### src/rtl/mprj_wb_pkg.sv
// Shared constants for the user-project wishbone responder: register offsets,
// CTRL/STATUS bit positions, bus widths and a byte-lane merge helper.
package mprj_wb_pkg;

    localparam int DATA_W  = 32;
    localparam int MATCH_W = 24;

    // Word indices (adr[7:2]) of the mapped registers
    localparam logic [5:0] OFF_CTRL    = 6'h00;
    localparam logic [5:0] OFF_STATUS  = 6'h01;
    localparam logic [5:0] OFF_FIFO    = 6'h02;
    localparam logic [5:0] OFF_RELOAD  = 6'h03;
    localparam logic [5:0] OFF_COUNT   = 6'h04;
    localparam logic [5:0] OFF_SCRATCH = 6'h05;

    localparam int CTRL_TIMER_EN = 0;
    localparam int CTRL_TIRQ_EN  = 1;
    localparam int CTRL_FIRQ_EN  = 2;
    localparam int CTRL_EIRQ_EN  = 3;
    localparam int CTRL_FIFO_CLR = 4;

    localparam int ST_EMPTY     = 0;
    localparam int ST_FULL      = 1;
    localparam int ST_COUNT_LSB = 4;
    localparam int ST_TPEND     = 9;
    localparam int ST_OVF       = 10;
    localparam int ST_UDF       = 11;

    function automatic logic [DATA_W-1:0] byte_merge(
        input logic [DATA_W-1:0] old_val,
        input logic [DATA_W-1:0] wdata,
        input logic [3:0]        sel
    );
        logic [DATA_W-1:0] res;
        res = old_val;
        for (int b = 0; b < 4; b++) begin
            if (sel[b]) res[8*b +: 8] = wdata[8*b +: 8];
        end
        return res;
    endfunction

endpackage

### src/rtl/mprj_wb_fifo.sv
// Show-ahead synchronous FIFO; pushes when full and pops when empty are ignored
// (the caller flags them). clr empties it without touching stored data.
module mprj_wb_fifo #(
    parameter int DEPTH  = 8,
    parameter int DATA_W = 32
) (
    input  logic                     clk,
    input  logic                     rst,
    input  logic                     push,
    input  logic                     pop,
    input  logic                     clr,
    input  logic [DATA_W-1:0]        din,
    output logic [DATA_W-1:0]        dout,
    output logic                     empty,
    output logic                     full,
    output logic [$clog2(DEPTH):0]   count
);
    localparam int AW = $clog2(DEPTH);
    localparam logic [AW-1:0] PTR_ONE  = AW'(1);
    localparam logic [AW:0]   CNT_ONE  = (AW+1)'(1);
    localparam logic [AW:0]   CNT_FULL = (AW+1)'(DEPTH);

    logic [DATA_W-1:0] mem [DEPTH];
    logic [AW-1:0]     wr_ptr, rd_ptr;
    logic              do_push, do_pop;

    assign empty   = (count == '0);
    assign full    = (count == CNT_FULL);
    assign do_push = push & ~full & ~rst & ~clr;
    assign do_pop  = pop & ~empty & ~rst & ~clr;
    assign dout    = mem[rd_ptr];

    always_ff @(posedge clk) begin
        if (rst || clr) begin
            wr_ptr <= '0;
            rd_ptr <= '0;
            count  <= '0;
        end else begin
            if (do_push) wr_ptr <= wr_ptr + PTR_ONE;
            if (do_pop)  rd_ptr <= rd_ptr + PTR_ONE;
            case ({do_push, do_pop})
                2'b10:   count <= count + CNT_ONE;
                2'b01:   count <= count - CNT_ONE;
                default: count <= count;
            endcase
        end
    end

    always_ff @(posedge clk) begin
        if (do_push) mem[wr_ptr] <= din;
    end

endmodule

### src/rtl/mprj_wb_responder.sv
// Wishbone classic responder: CTRL/STATUS/SCRATCH, loopback FIFO, user IRQs.
// Define MPRJ_WB_TIMER_EN to build the reload timer (RELOAD, COUNT, timer_pend).
module mprj_wb_responder
    import mprj_wb_pkg::*;
#(
    parameter logic [31:0] BASE_ADDR  = 32'h3000_0000,
    parameter int          FIFO_DEPTH = 8
) (
    input  logic        wb_clk_i,
    input  logic        wb_rst_i,
    input  logic        wbs_cyc_i,
    input  logic        wbs_stb_i,
    input  logic        wbs_we_i,
    input  logic [3:0]  wbs_sel_i,
    input  logic [31:0] wbs_adr_i,
    input  logic [31:0] wbs_dat_i,
    output logic        wbs_ack_o,
    output logic [31:0] wbs_dat_o,
    output logic [2:0]  user_irq
);
    localparam int CNT_W = $clog2(FIFO_DEPTH) + 1;

    logic              hit, wr_en, rd_en, w1c, ctrl_wr;
    logic [5:0]        widx;
    logic [DATA_W-1:0] rdata, scratch, fifo_dout;
    logic [2:0]        irq_en;
    logic              ovf, udf;
    logic              fifo_push, fifo_pop, fifo_clr, fifo_empty, fifo_full;
    logic [CNT_W-1:0]  fifo_count;
    logic              timer_en_rd, pend_rd;
    logic [DATA_W-1:0] reload_rd, count_rd;
    logic              unused_adr;

    assign unused_adr = &{1'b0, wbs_adr_i[1:0]};

    // ~ack keeps a held strobe from being taken twice
    assign hit = wbs_cyc_i & wbs_stb_i & ~wbs_ack_o &
                 (wbs_adr_i[31 -: MATCH_W] == BASE_ADDR[31 -: MATCH_W]);
    assign widx  = wbs_adr_i[7:2];
    assign wr_en = hit & wbs_we_i;
    assign rd_en = hit & ~wbs_we_i;
    assign w1c   = wr_en & (widx == OFF_STATUS);
    assign ctrl_wr   = wr_en & (widx == OFF_CTRL) & wbs_sel_i[0];
    assign fifo_push = wr_en & (widx == OFF_FIFO);
    assign fifo_pop  = rd_en & (widx == OFF_FIFO);
    assign fifo_clr  = ctrl_wr & wbs_dat_i[CTRL_FIFO_CLR];

    mprj_wb_fifo #(
        .DEPTH  (FIFO_DEPTH),
        .DATA_W (DATA_W)
    ) u_fifo (
        .clk   (wb_clk_i),
        .rst   (wb_rst_i),
        .push  (fifo_push),
        .pop   (fifo_pop),
        .clr   (fifo_clr),
        .din   (wbs_dat_i),
        .dout  (fifo_dout),
        .empty (fifo_empty),
        .full  (fifo_full),
        .count (fifo_count)
    );

    always_ff @(posedge wb_clk_i) begin
        if (wb_rst_i) begin
            irq_en  <= '0;
            scratch <= '0;
            ovf     <= 1'b0;
            udf     <= 1'b0;
        end else begin
            if (ctrl_wr) irq_en <= wbs_dat_i[CTRL_EIRQ_EN:CTRL_TIRQ_EN];
            if (wr_en && widx == OFF_SCRATCH)
                scratch <= byte_merge(scratch, wbs_dat_i, wbs_sel_i);
            ovf <= (ovf & ~(w1c & wbs_dat_i[ST_OVF])) | (fifo_push & fifo_full);
            udf <= (udf & ~(w1c & wbs_dat_i[ST_UDF])) | (fifo_pop & fifo_empty);
        end
    end

`ifdef MPRJ_WB_TIMER_EN
    logic              timer_en, pend;
    logic [DATA_W-1:0] reload, count;

    always_ff @(posedge wb_clk_i) begin
        if (wb_rst_i) begin
            timer_en <= 1'b0;
            pend     <= 1'b0;
            reload   <= '0;
            count    <= '0;
        end else begin
            if (ctrl_wr) timer_en <= wbs_dat_i[CTRL_TIMER_EN];
            // A RELOAD write restarts the count from the new value
            if (wr_en && widx == OFF_RELOAD) begin
                reload <= byte_merge(reload, wbs_dat_i, wbs_sel_i);
                count  <= byte_merge(reload, wbs_dat_i, wbs_sel_i);
            end else if (timer_en) begin
                count <= (count == '0) ? reload : count - DATA_W'(1);
            end
            pend <= (pend & ~(w1c & wbs_dat_i[ST_TPEND])) | (timer_en & (count == '0));
        end
    end

    assign timer_en_rd = timer_en;
    assign pend_rd     = pend;
    assign reload_rd   = reload;
    assign count_rd    = count;
`else
    assign timer_en_rd = 1'b0;
    assign pend_rd     = 1'b0;
    assign reload_rd   = '0;
    assign count_rd    = '0;
`endif

    always_comb begin
        rdata = '0;
        case (widx)
            OFF_CTRL:    rdata[CTRL_EIRQ_EN:CTRL_TIMER_EN] = {irq_en, timer_en_rd};
            OFF_STATUS: begin
                rdata[ST_EMPTY]             = fifo_empty;
                rdata[ST_FULL]              = fifo_full;
                rdata[ST_COUNT_LSB +: 5]    = 5'(fifo_count);
                rdata[ST_TPEND]             = pend_rd;
                rdata[ST_OVF]               = ovf;
                rdata[ST_UDF]               = udf;
            end
            OFF_FIFO:    rdata = fifo_empty ? '0 : fifo_dout;
            OFF_RELOAD:  rdata = reload_rd;
            OFF_COUNT:   rdata = count_rd;
            OFF_SCRATCH: rdata = scratch;
            default:     rdata = '0;
        endcase
    end

    always_ff @(posedge wb_clk_i) begin
        if (wb_rst_i) begin
            wbs_ack_o <= 1'b0;
            wbs_dat_o <= '0;
            user_irq  <= '0;
        end else begin
            wbs_ack_o <= hit;
            wbs_dat_o <= rd_en ? rdata : '0;
            user_irq  <= {(ovf | udf) & irq_en[2], ~fifo_empty & irq_en[1], pend_rd & irq_en[0]};
        end
    end

endmodule
### config.mk
export PLATFORM = asap7
export DESIGN_NAME = mprj_wb_responder
export DESIGN_NICKNAME = d
export VERILOG_FILES = /design/src/rtl/mprj_wb_pkg.sv /design/src/rtl/mprj_wb_fifo.sv /design/src/rtl/mprj_wb_responder.sv
export SDC_FILE = /design/constraint.sdc
export NUM_CORES = 1
export LEC_CHECK = 0
export BUFFER_PORTS_ARGS = -buffer_cell BUFx2_ASAP7_75t_R
export CAP_MARGIN = 5
export CORE_MARGIN = 2
export CORE_UTILIZATION = 30
export CORNER = TC
export CTS_CLUSTER_DIAMETER = 5
export DETAILED_ROUTE_END_ITERATION = 12
export PLACE_DENSITY = 0.55
export SKIP_CTS_REPAIR_TIMING = 1
export SYNTH_ARGS = -nofsm -noshare
export SYNTH_HDL_FRONTEND = slang
export SYNTH_SLANG_ARGS = --single-unit
### constraint.sdc
# times in ps, capacitances in fF
create_clock -name wb_clk_i -period 1060 [get_ports wb_clk_i]
set_clock_uncertainty 10 [all_clocks]
set_input_delay 159 -clock wb_clk_i [delete_from_list [all_inputs] [get_ports wb_clk_i]]
set_output_delay 159 -clock wb_clk_i [all_outputs]
set_load 1 [all_outputs]
# Word level (Yosys, flattened, before mapping)

Memories as Yosys holds them, arrays and structs flattened. A register that Yosys moved wholly into a read port is not among the register bits.
Cells that the tools add are included.

Equality and inequality tests: 7
Reductions and logical operators: 10
$add $sub $neg: 4
Bitwise logic cells: 37
Multiplexer cells: 10

Operators with widths:

| operator               | count |
|---|---|
| $pmux W20 S2           | 1 |
| $mux W32               | 1 |
| $and A1 B1 Y1          | 25 |
| $eq A24 B22 Y1 const B | 1 |
| $pmux W8 S3            | 1 |
| $not A1 Y1             | 9 |
| $pmux W2 S4            | 1 |
| $pmux W4 S2            | 1 |
| $reduce_and A2 Y1      | 4 |
| $add A3 B1 Y3 const B  | 2 |
| $eq A6 B1 Y1 const B   | 1 |
| $eq A6 B2 Y1 const B   | 1 |
| $eq A6 B3 Y1 const B   | 1 |
| $logic_not A6 Y1       | 1 |
| $mux W3                | 2 |
| $pmux W2 S3            | 1 |
| $add A4 B1 Y4 const B  | 1 |
| $eq A4 B4 Y1 const B   | 1 |
| $logic_not A4 Y1       | 1 |
| $sub A4 B1 Y4 const B  | 1 |
| $or A1 B1 Y1           | 3 |
| $eq A2 B1 Y1 const B   | 1 |
| $eq A2 B2 Y1 const B   | 1 |
| $mux W1                | 2 |
| 4 further kinds        | 4 |

Bits in registers: 82
Output and inout port bits: 36
Memories: 1
Memory bits (writable): 256
Word-level logic and storage cells: 82

Memory list:

| name       | words | width | rd ports | clocked after memory_dff | write ports | line               | text |
|---|---|---|---|---|---|---|---|
| u_fifo.mem | 8     | 32    | 1        | 1                        | 1           | mprj_wb_fifo.sv:23 | `logic [DATA_W-1:0] mem [DEPTH];` |

# Longest topological paths before layout

Gate-level depths: netlist (run 1).

Word-level depth: 11
Mapped depth: 10
Mapped depth without buffers: 9

# Modules after synthesis

Synthesis (run 1) repeated with hierarchy kept, for this count alone.

Cell total of the unflattened synthesis: 1,794
Area total of the unflattened synthesis: 229.154 sq um

Modules (own cells, without submodules):

| module            | cells an instance | sequential area each (sq um) | instances | area an instance (sq um) |
|---|---|---|---|---|
| mprj_wb_fifo      | 1,414             | 78.440                       | 1         | 180.486 |
| mprj_wb_responder | 380               | 20.995                       | 1         | 48.668 |

# Worst setup path after synthesis (run 1)

OpenSTA, ideal clock, no wires.

Path type: input port to flip-flop
From: in wbs_adr_i[4]
To: mem u_fifo.mem[3][4]
Arrival time: 454.8 ps
Cell stages on the path: 9
Slack: 577.3 ps
Path buffers: 3
Path through: OR5x1 -> OR2x2 -> BUFx3 -> OR4x1 -> OR5x1 -> BUFx3 -> BUFx6f -> NAND2x1 -> OA21x2

Cells in the longest elaborated chain, start to end: 8
Elaborated cells on any way between the ends: 12
Those cells by class: 1 x eq/ne; 2 x mux; 8 x bitwise; 1 x reduce/logical

Ends and longest elaborated chain:

| element                           | line                    | text |
|---|---|---|
| start, declared                   | mprj_wb_responder.sv:15 | `input logic [31:0] wbs_adr_i,` |
| $logic_not A6 Y1                  | mprj_wb_responder.sv:43 | `assign ctrl_wr = wr_en & (widx == OFF_CTRL) & wbs_sel_i[0];` |
| $and A1 B1 Y1 (2 in series)       | mprj_wb_responder.sv:43 |  |
| $and A1 B1 Y1                     | mprj_wb_responder.sv:46 | `assign fifo_clr = ctrl_wr & wbs_dat_i[CTRL_FIFO_CLR];` |
| $not A1 Y1                        | mprj_wb_fifo.sv:29      | `assign do_push = push & ~full & ~rst & ~clr;` |
| $and A1 B1 Y1 (*)                 | mprj_wb_fifo.sv:29      |  |
| $mux W1 (*)                       | mprj_wb_fifo.sv:50      | `if (do_push) mem[wr_ptr] <= din;` |
| $mux W1 (not written as such) (*) | mprj_wb_fifo.sv:50      |  |
| end, declared                     | mprj_wb_fifo.sv:23      |  |

Every way passes the cells marked *; elsewhere a longest branch is shown, timed or not.

# Final worst setup path (run 1)

From: in wbs_adr_i[19]
To: mem u_fifo.mem[0][16]

Cells in the longest elaborated chain, start to end: 10
Elaborated cells on any way between the ends: 13
Those cells by class: 1 x eq/ne; 2 x mux; 10 x bitwise

Ends and longest elaborated chain:

| element                           | line                    | text |
|---|---|---|
| $eq A24 B22 Y1 (*)                | mprj_wb_responder.sv:38 | `(wbs_adr_i[31 -: MATCH_W] == BASE_ADDR[31 -: MATCH_W]);` |
| $and A1 B1 Y1 (*)                 | mprj_wb_responder.sv:37 | `assign hit = wbs_cyc_i & wbs_stb_i & ~wbs_ack_o &` |
| $and A1 B1 Y1 (*)                 | mprj_wb_responder.sv:40 | `assign wr_en = hit & wbs_we_i;` |
| $and A1 B1 Y1 (2 in series)       | mprj_wb_responder.sv:43 |  |
| $and A1 B1 Y1                     | mprj_wb_responder.sv:46 |  |
| $not A1 Y1                        | mprj_wb_fifo.sv:29      |  |
| $and A1 B1 Y1 (*)                 | mprj_wb_fifo.sv:29      |  |
| $mux W1 (*)                       | mprj_wb_fifo.sv:50      |  |
| $mux W1 (not written as such) (*) | mprj_wb_fifo.sv:50      |  |

Marked as above.

==> flow_summary.yaml, run 1 <==
synth:
  synth_top_area_frac: 0.436
  syn-cell-area_um2: 228
  synth_flop_cell: "DFFHQNx1"
  async_flop_share: 0
  synth_top_cells_by_area: "DFFHQNx1 (44%), NAND2x1 (16%), OA21x2 (13%)"
  yosysTopAreaCell: "DFFHQNx1"
  synth.avg_cell_area_um2: 0.127
  yosysSeqAreaShare: 0.436
  synth.distinct_cells: 28
  syn-num-nets: 1867
  ys_seq_elements: 341
  yosysWarnings: 1
  synth_cells: 1793
routing:
  wire_per_inst_um: 2.46
  post-route-drc-count: 0
  num_vias: 15000
  drtPass1Iterations: 4
  ant_nets: 0
  viasPerCell: 7.18
  wl_mm: 5.14
  drtIter0Drc: 251
worst_setup_path:
  endpoint_kind: "flip-flop"
  crit_cells: 8
  required_ps: 1127
  worst-endpoint-arrival_ps: 627
  crit_end: "u_fifo.mem[0][16]$_DFFE_PP_"
  ff2ff_setup_slack_ps: 557
  crit_path_start: "wbs_adr_i[19]"
  r2r_start: "u_fifo.count[1]$_SDFFE_PP0P_"
  crit_buf_inv: 2
  cpMostUsedCell: "OR5x1"
  reg2regPathDepth: 7
  rr_endpoint: "u_fifo.mem[7][9]$_DFFE_PP_"
  path_cells: "BUFx2 > OR4x1 > OR5x1 > OR3x1 > OR5x1 > BUFx3 > NAND2x1 > OA21x2"
  worst_path_max_delay_cell: "OR5x1"
  start_kind: "input pin"
  cp_top_family: "simple AND/OR/NAND/NOR gates"
  critPathKind: "in -> reg"
  cpPeakStageDelay_ps: 131
  path_max_fanout: 42
clock_network:
  h-tree-depth: 2
  cts_tree: "done"
  numClockSinks: 341
  cts_max_path_buffers: 3
  ctsRootBufferMaster: "BUFx8"
  clkTransAtPathRegs_ps: 11
  clock_latency_ps: 97
  numCtsBuffers: 49
placement:
  dp.cells: 2003
  placedInstanceArea_um2: 231
  portBuffers: 105
  dpl.hpwl_mm: 2.94
  gp_congestion: 0.517
  place_ws_ps: 405
floorplan:
  row_count: 101
  fp.dieArea_um2: 997
  core_area_um2: 750
  fp.dieW_um: 31.6
  io_pins: 109
  start_util: 0.304
  dieHeight_um: 31.6
power:
  power_per_cell_area_nw_per_um2: 4020
  total_leakage_power_nw: 270
  ir_drop_mv: 1.52
timing:
  min_period_ps: 560
  fin_ws_ps: 500
  maxSlewViolCount: 0
  rsz0062_at_grt: "false"
  hold_violations: 0
  worst_pin_slew_ps: 270
  finalSetupViolCount: 0
  max-slew-margin-rel: 0.155
  fmax_ghz: 1.79
  finalSetupTns_ps: 0
  post-route-period-util: 0.528
final_layout:
  syn2layout_area_growth_pct: 11.5
  fin_nets: 1875
  design_area_um2: 254
  drive_gt1_frac: 0.373
  n_antenna_cell: 0
  fin_cells: 2091
job:
  maxCapViolations: 0
hold_path:
  hold_path.class: "reg -> reg"
global_route:
  busiest_layer: "M2"
  m4_usage: 0.0223
  grt_overflow: 0
  grt_use_m2: 0.132
  first_global_vias: 13700
  grt_first_pass_wirelength_mm: 7.72
  grt_max_degree: 91
  grt.total_usage: 0.0609
  grtUsagem3: 0.124
outcome:
  status: "complete, no violations"
-- worst register-to-register path, stage delays in order (launching register included) --
cell and delay (ps):
DFFHQNx1 72, AND3x1 34, AND2x2 26, OR4x1 57, OR5x1 109, BUFx3 105, NAND2x1 45, OA21x2 26
-- worst min-delay path by stage --
| stage | from | end | slack (ps) | cells after the start |
|---|---|---|---|---|
| floorplan | irq_en[2]$_SDFFE_PP0P_ | user_irq[2]$_SDFF_PP0_ | 51 | 1 |
| global placement | u_fifo.rd_ptr[0]$_SDFFE_PP0P_ | flip-flop | 53 | 2 |
| detailed placement | u_fifo.rd_ptr[0]$_SDFFE_PP0P_ | flip-flop | 54 | 2 |
| CTS | u_fifo.mem[6][2]$_DFFE_PP_ | u_fifo.mem[6][2]$_DFFE_PP_ | 56 | 2 |
| global route | u_fifo.mem[6][17]$_DFFE_PP_ | u_fifo.mem[6][17]$_DFFE_PP_ | 57 | 2 |
| finish | u_fifo.mem[7][5]$_DFFE_PP_ | u_fifo.mem[7][5]$_DFFE_PP_ | 56 | 2 |
-- registers in the layout, indices dropped and copies added, names as in the netlist, 2 cells and up, named ones only --
name           cells
u_fifo.rd_ptr      3
scratch           32
irq_en             3
user_irq           2
wbs_dat_o         32
u_fifo.mem       256
u_fifo.wr_ptr      3
u_fifo.count       4
-- layout by cell type (no fill, tap or decap), types with 3 or more instances in the layout --
| cell | synthesis | final |
|---|---|---|
| NAND2x1 | 426 | 426 |
| DFFHQNx1 | 341 | 339 |
| OA21x2 | 292 | 292 |
| INVx1 | 192 | 191 |
| OA211x2 | 164 | 164 |
| BUFx2 | 122 | 111 |
| OR3x1 | 74 | 74 |
| BUFx16f | 0 | 44 |
| AND3x1 | 40 | 40 |
| NOR2x1 | 27 | 27 |
| OR4x1 | 19 | 19 |
| BUFx3 | 32 | 16 |
| OR5x1 | 14 | 14 |
| BUFx10 | 0 | 11 |
| OAI22x1 | 9 | 9 |
| AND2x2 | 8 | 8 |
| BUFx24 | 0 | 8 |
| INVx5 | 0 | 7 |
| BUFx8 | 0 | 5 |
| AOI21x1 | 4 | 4 |
| OR2x2 | 3 | 3 |
| AO21x1 | 3 | 3 |
-- cells by family after synthesis --
logic type                 after synthesis  synth area share
and+or+nand+nor                        612             0.238
buffers and inverters                  358            0.0967
adders and majority gates                1          0.000894
AOI/OAI and AO/OA                      477             0.227
DFF                                    341             0.436
other                                    1          0.000192
xor gates and xnor gates                 3           0.00211
-- Yosys cell counts (8+ instances only) --
cell type / n
AND2x2: 8
AND3x1: 40
BUFx2: 122
BUFx3: 32
BUFx6f: 10
DFFHQNx1: 341
INVx1: 192
NAND2x1: 426
NOR2x1: 27
OA211x2: 164
OA21x2: 292
OAI22x1: 9
OR3x1: 74
OR4x1: 19
OR5x1: 14
-- area by class of cell --
| type | count | area (µm²) |
|---|---|---|
| fillers | 3469 | 495 |
| multi-input cells | 1093 | 107 |
| flip-flops and latches | 341 | 99.5 |
| clock buffers | 75 | 21.3 |
| repair buffers | 123 | 9.35 |
| inverters | 192 | 8.41 |
| well taps | 253 | 7.38 |
| clock inverters | 13 | 1.79 |
| tie cells | 1 | 0.0437 |
-- metal layers --
metal	vias up	wire [µm]
M7	-	0
M6	0	0
M5	0	238
M4	152	431
M3	650	2460
M2	8292	2000
M1	5918	-
-- power by group --
group / switching [mW] / internal, mW / total, mW / leakage (nW)
Clock: 0.194 / 0.431 / 0.626 / 35.1
Sequential: 0.000000000157 / 0.384 / 0.384 / 72.9
Combinational: 0.00792 / 0.00407 / 0.0121 / 162
-- per-stage QoR --
| stage | power, mW | hold WS, ps | utilization |
|---|---|---|---|
| after detailed placement | 0.405 | 54.0 | 0.309 |
| after floorplan | 0.401 | 51.0 | - |
| after global placement | 0.405 | 53.2 | 0.309 |
| after CTS | 1.03 | 55.8 | 0.339 |
| after global routing | 1.04 | 56.9 | 0.339 |
| final | 1.02 | 55.7 | 0.339 |
Power figures use the tool's default switching activity.
==> inputs of run 2 (changes only) <==
==> constraint.sdc (replaced) <==
# times in ps, capacitances in fF
create_clock -name wb_clk_i -period 550 [get_ports wb_clk_i]
set_clock_uncertainty 10 [all_clocks]
set_input_delay 82.5 -clock wb_clk_i [delete_from_list [all_inputs] [get_ports wb_clk_i]]
set_output_delay 82.5 -clock wb_clk_i [all_outputs]
set_load 1 [all_outputs]
==> run 2 against run 1 <==
Compared with the run above:
- sequential power rose by 92%
- clock power rose by 85%
- sequential cell count unchanged
- sequential share of layout area is 0.27 points lower
- total power rose by 88%
- non-clock buffer count rose by 4
- critical endpoint is now u_fifo.mem[2][15]$_DFFE_PP_
==> flow_summary.yaml, run 2 (synthesized netlist as in run 1, its figures left out) <==
outcome:
  status: "complete, no violations"
global_route:
  grt.total_usage: 0.0602
  grt_max_degree: 110
  grt_overflow: 0
  grt_first_pass_wirelength_mm: 7.68
  first_global_vias: 13800
placement:
  portBuffers: 105
  dpl.hpwl_mm: 2.98
  gp_congestion: 0.527
hold_path:
  hold_path_end: "udf$_SDFF_PP0_"
  min_path_cells: 3
  min_from: "wbs_we_i"
  hold_path.class: "in -> reg"
worst_setup_path:
  cp_top_family: "simple AND/OR/NAND/NOR gates"
  reg2regPathDepth: 7
  cpPeakStageDelay_ps: 73
  crit_path_start: "u_fifo.count[1]$_SDFFE_PP0P_"
  worst-endpoint-arrival_ps: 465
  endpoint_kind: "flip-flop"
  rr_endpoint: "u_fifo.mem[2][15]$_DFFE_PP_"
  worst_path_max_delay_cell: "DFFHQNx1"
  required_ps: 620
  path_max_fanout: 64
  path_cells: "AND3x1 > AND2x2 > OR4x1 > OR5x1 > BUFx6f > NAND2x1 > OA21x2"
  critPathKind: "reg -> reg"
  crit_buf_inv: 1
  r2r_start: "u_fifo.count[1]$_SDFFE_PP0P_"
  ff2ff_setup_slack_ps: 155
  start_kind: "flip-flop"
power:
  power_mw: 1.92
  total_leakage_power_nw: 272
  ir_drop_mv: 3.03
  power_per_cell_area_nw_per_um2: 7490
final_layout:
  top_regs: "u_fifo.mem (256), scratch (32), wbs_dat_o (32)"
  drive_gt1_frac: 0.376
  fin_util: 0.342
  n_antenna_cell: 0
  most-common-layout-cells: "NAND2x1 (426), DFFHQNx1 (339), OA21x2 (292)"
  regMostFlops: "u_fifo.mem"
  final_common_cell: "NAND2x1"
  syn2layout_area_growth_pct: 12.3
  largest_reg_flops: 256
  fin_nets: 1879
timing:
  max-slew-margin-rel: 0.410
  post-route-period-util: 0.719
  finalSetupTns_ps: 0
  maxSlewViolCount: 0
  finalSetupViolCount: 0
  min_period_ps: 395
  worst_pin_slew_ps: 189
  hold_violations: 0
  rsz0062_at_grt: "false"
  fmax_ghz: 2.53
routing:
  num_vias: 15100
  drtIter0Drc: 291
  ant_nets: 0
  post-route-drc-count: 0
  viasPerCell: 7.19
  wl_mm: 5.11
  drtPass1Iterations: 4
  wire_per_inst_um: 2.43
clock_network:
  h-tree-depth: 2
  clkTransAtPathRegs_ps: 12
  numClockSinks: 341
  clock_latency_ps: 100
  numCtsBuffers: 49
  cts_tree: "done"
  ctsRootBufferMaster: "BUFx8"
  cts_max_path_buffers: 3
floorplan:
  io_pins: 109
  start_util: 0.304
  row_count: 101
  core_area_um2: 750
  fp.dieArea_um2: 997
  dieHeight_um: 31.6
  fp.dieW_um: 31.6
job:
  maxCapViolations: 0
==> run 2: changes by cell type in the layout (fill, tap and decap cells not counted), moves of 2 or more <==
cell and change:
BUFx2 -2, BUFx10 -5, BUFx6f +6, CKINVDCx6p67 +3
BUFx3 -6, CKINVDCx5p33 +2, BUFx4f +4, BUFx24 -4
INVx3 +2, INVx6 +4
==> run 2: stage by stage <==
step | std cells | cell area [µm²] | hold slack (ps) | setup slack [ps]
final | 2099 | 256 | 6.61 | 155
after detailed placement | 2006 | 232 | 54.5 | 83.5
after global routing | 2099 | 256 | 1.37 | 139
after floorplan | 1793 | 228 | 51.0 | 144
after CTS | 2098 | 256 | -0.695 | 160
after global placement | 2006 | 232 | 53.1 | 83.1
==> run 2: worst register-to-register path, delay by kind of cell, from the launching register on <==
kind | cells | stage delay, ps
AND/OR/NAND/NOR | 5 | 220
buffers and inverters | 1 | 46
AO/OA/AOI/OAI | 1 | 26
flip-flops | 1 | 73
==> run 2: layout make-up <==
cell class	instances	area [µm²]
Clock buffer	65	18.5
Fill cell	3453	493
Timing Repair Buffer	127	10.4
Tie cell	1	0.0437
Inverter	192	8.41
Sequential cell	341	99.5
Clock inverter	27	5.37
Tap cell	253	7.38
Multi-Input combinational cell	1093	107
==> run 2: metal layers <==
metal,track usage,routed length [µm]
M5,0.0182,229
M3,0.121,2430
M6,0,0
M2,0.134,2060
M7,0,0
M4,0.0203,391
==> run 2: worst max-delay path by stage <==
| stage | end | slack [ps] | depth (start not counted) |
|---|---|---|---|
| after CTS | u_fifo.mem[3][17]$_DFFE_PP_ | 160 | 7 |
| after floorplan | u_fifo.mem[3][4]$_DFFE_PP_ | 144 | 9 |
| after global placement | u_fifo.mem[2][24]$_DFFE_PP_ | 83 | 8 |
| final | u_fifo.mem[2][15]$_DFFE_PP_ | 155 | 7 |
| after detailed placement | u_fifo.mem[2][17]$_DFFE_PP_ | 83 | 8 |
| after global routing | u_fifo.mem[3][17]$_DFFE_PP_ | 139 | 7 |
==> run 2: power by group <==
| part | internal [mW] | total, mW | switching (mW) |
|---|---|---|---|
| logic | 0.00798 | 0.0233 | 0.0152 |
| clock network | 0.743 | 1.16 | 0.415 |
| registers | 0.739 | 0.739 | 0.000000000304 |
| total | 1.49 | 1.92 | 0.430 |
==> inputs of run 3 (changes only) <==
==> constraint.sdc (replaced) <==
# times in ps, capacitances in fF
create_clock -name wb_clk_i -period 365 [get_ports wb_clk_i]
set_clock_uncertainty 10 [all_clocks]
set_input_delay 54.75 -clock wb_clk_i [delete_from_list [all_inputs] [get_ports wb_clk_i]]
set_output_delay 54.75 -clock wb_clk_i [all_outputs]
set_load 1 [all_outputs]
==> run 3 against run 2 <==
Compared with the run above:
- utilization increased by 1.9 points
- combinational power increased by 130%
- wire length increased by 3.5%
- worst setup slack got worse by 140 ps
- sequential cell count unchanged
- largest cell class unchanged
- largest power group unchanged
==> flow_summary.yaml, run 3 (synthesized netlist as in run 1, its figures left out) <==
clock_network:
  numClockSinks: 341
  numCtsBuffers: 50
  clkTransAtPathRegs_ps: 11
  h-tree-depth: 2
  ctsRootBufferMaster: "BUFx8"
  clock_latency_ps: 101
  cts_tree: "done"
  cts_max_path_buffers: 3
placement:
  dpl.hpwl_mm: 3.28
  gp_congestion: 0.527
  placedInstanceArea_um2: 239
  dp.cells: 2065
  portBuffers: 105
  place_ws_ps: -43.1
routing:
  wl_mm: 5.29
  drtPass1Iterations: 3
  drtIter0Drc: 269
  wire_per_inst_um: 2.35
  num_vias: 15700
  post-route-drc-count: 0
  viasPerCell: 6.98
  ant_nets: 0
floorplan:
  io_pins: 109
  fp.dieArea_um2: 997
  dieHeight_um: 31.6
  core_area_um2: 750
  fp.dieW_um: 31.6
  start_util: 0.304
  row_count: 101
power:
  seqPwrFrac: 0.373
  power_mw: 2.99
  total_leakage_power_nw: 298
  p_sw_frac: 0.214
  p_sw_mw: 0.639
  clockPowerShare: 0.609
  intPower_mw: 2.35
  power_frac_comb: 0.018
  ir_drop_mv: 4.95
  power_per_cell_area_nw_per_um2: 11100
timing:
  post-route-period-util: 0.955
  holdWs_ps: 7.32
  fmax_ghz: 2.87
  min_period_ps: 349
  worst_pin_slew_ps: 140
  max-slew-margin-rel: 0.563
  hold_violations: 0
  finalSetupTns_ps: 0
  finalSetupViolCount: 0
  maxSlewViolCount: 0
  rsz0062_at_grt: "false"
  fin_ws_ps: 16.4
worst_setup_path:
  path_max_fanout: 40
  cpPeakStageDelay_ps: 59
  cp_top_family: "simple AND/OR/NAND/NOR gates"
  worst_path_max_delay_cell: "OR5x1"
  endpoint_kind: "flip-flop"
  critPathKind: "reg -> reg"
  start_kind: "flip-flop"
  worst-endpoint-arrival_ps: 419
  required_ps: 436
  path_cells: "AND3x1 > AND2x2 > OR4x1 > OR5x1 > BUFx10 > NAND2x1 > OA21x2"
  crit_buf_inv: 1
final_layout:
  final_common_cell: "NAND2x1"
  fin_util: 0.361
  regMostFlops: "u_fifo.mem"
  largest_reg_flops: 256
  n_antenna_cell: 0
  fin_nets: 2031
  design_area_um2: 270
  fin_cells: 2251
  most-common-layout-cells: "NAND2x1 (426), DFFHQNx1 (339), OA21x2 (292)"
  drive_gt1_frac: 0.423
  top_regs: "u_fifo.mem (256), scratch (32), wbs_dat_o (32)"
  syn2layout_area_growth_pct: 18.4
global_route:
  grt_overflow: 0
  grt_first_pass_wirelength_mm: 7.74
  first_global_vias: 13700
  grt.total_usage: 0.0609
  grt_max_degree: 95
outcome:
  status: "complete, no violations"
job:
  maxCapViolations: 0
hold_path:
  hold_path.class: "in -> reg"
-- run 3: changes by cell type in the layout (fill, tap and decap cells not counted), moves of 4 or more --
cell    before  now
BUFx2      109  198
BUFx24       4    8
BUFx3       10   44
BUFx4f       5    9
BUFx6f       8   30
INVx3        4    9
INVx6        5    1
-- run 3: worst paths after layout --
kind / from / to / slack [ps] / cells past startpoint
max: u_fifo.count[2]$_SDFFE_PP0P_ / u_fifo.mem[6][9]$_DFFE_PP_ / 16 / 7
min: wbs_dat_i[4] / u_fifo.mem[2][4]$_DFFE_PP_ / 7 / 3
min reg2reg: irq_en[2]$_SDFFE_PP0P_ / user_irq[2]$_SDFF_PP0_ / 53 / 1
max reg2reg: u_fifo.count[2]$_SDFFE_PP0P_ / u_fifo.mem[6][9]$_DFFE_PP_ / 16 / 7
-- run 3: power by group through the flow --
stage,logic (mW),registers [mW],clock network [mW]
5_1_grt,0.0582,1.11,1.88
3_5_place_dp,0.0370,1.14,0
3_3_place_gp,0.0368,1.14,0
6_report,0.0545,1.11,1.82
4_1_cts,0.0371,1.11,1.84
2_1_floorplan,0.0224,1.14,0
-- run 3: worst reg2reg max path, stage delays in order, from the launching register on --
cell and delay (ps):
DFFHQNx1 52, AND3x1 27, AND2x2 25, OR4x1 52, OR5x1 60, BUFx10 36
NAND2x1 45, OA21x2 25
-- run 3: layout make-up --
| type | instances | area [µm²] |
|---|---|---|
| clock buffers | 70 | 20.2 |
| tie cells | 1 | 0.0437 |
| clock inverters | 23 | 3.94 |
| repair buffers | 278 | 24.1 |
| well taps | 253 | 7.38 |
| fillers | 3532 | 479 |
| multi-input cells | 1093 | 107 |
| inverters | 192 | 8.41 |
| flip-flops and latches | 341 | 99.5 |
-- run 3: layer usage --
| layer | wire length (µm) | GRT usage | vias to the layer above |
|---|---|---|---|
| M4 | 361 | 0.0198 | 149 |
| M1 | - | - | 6234 |
| M7 | 0 | 0 | - |
| M2 | 2260 | 0.141 | 8723 |
| M3 | 2480 | 0.119 | 605 |
| M5 | 182 | 0.0164 | 0 |
| M6 | 0 | 0 | 0 |
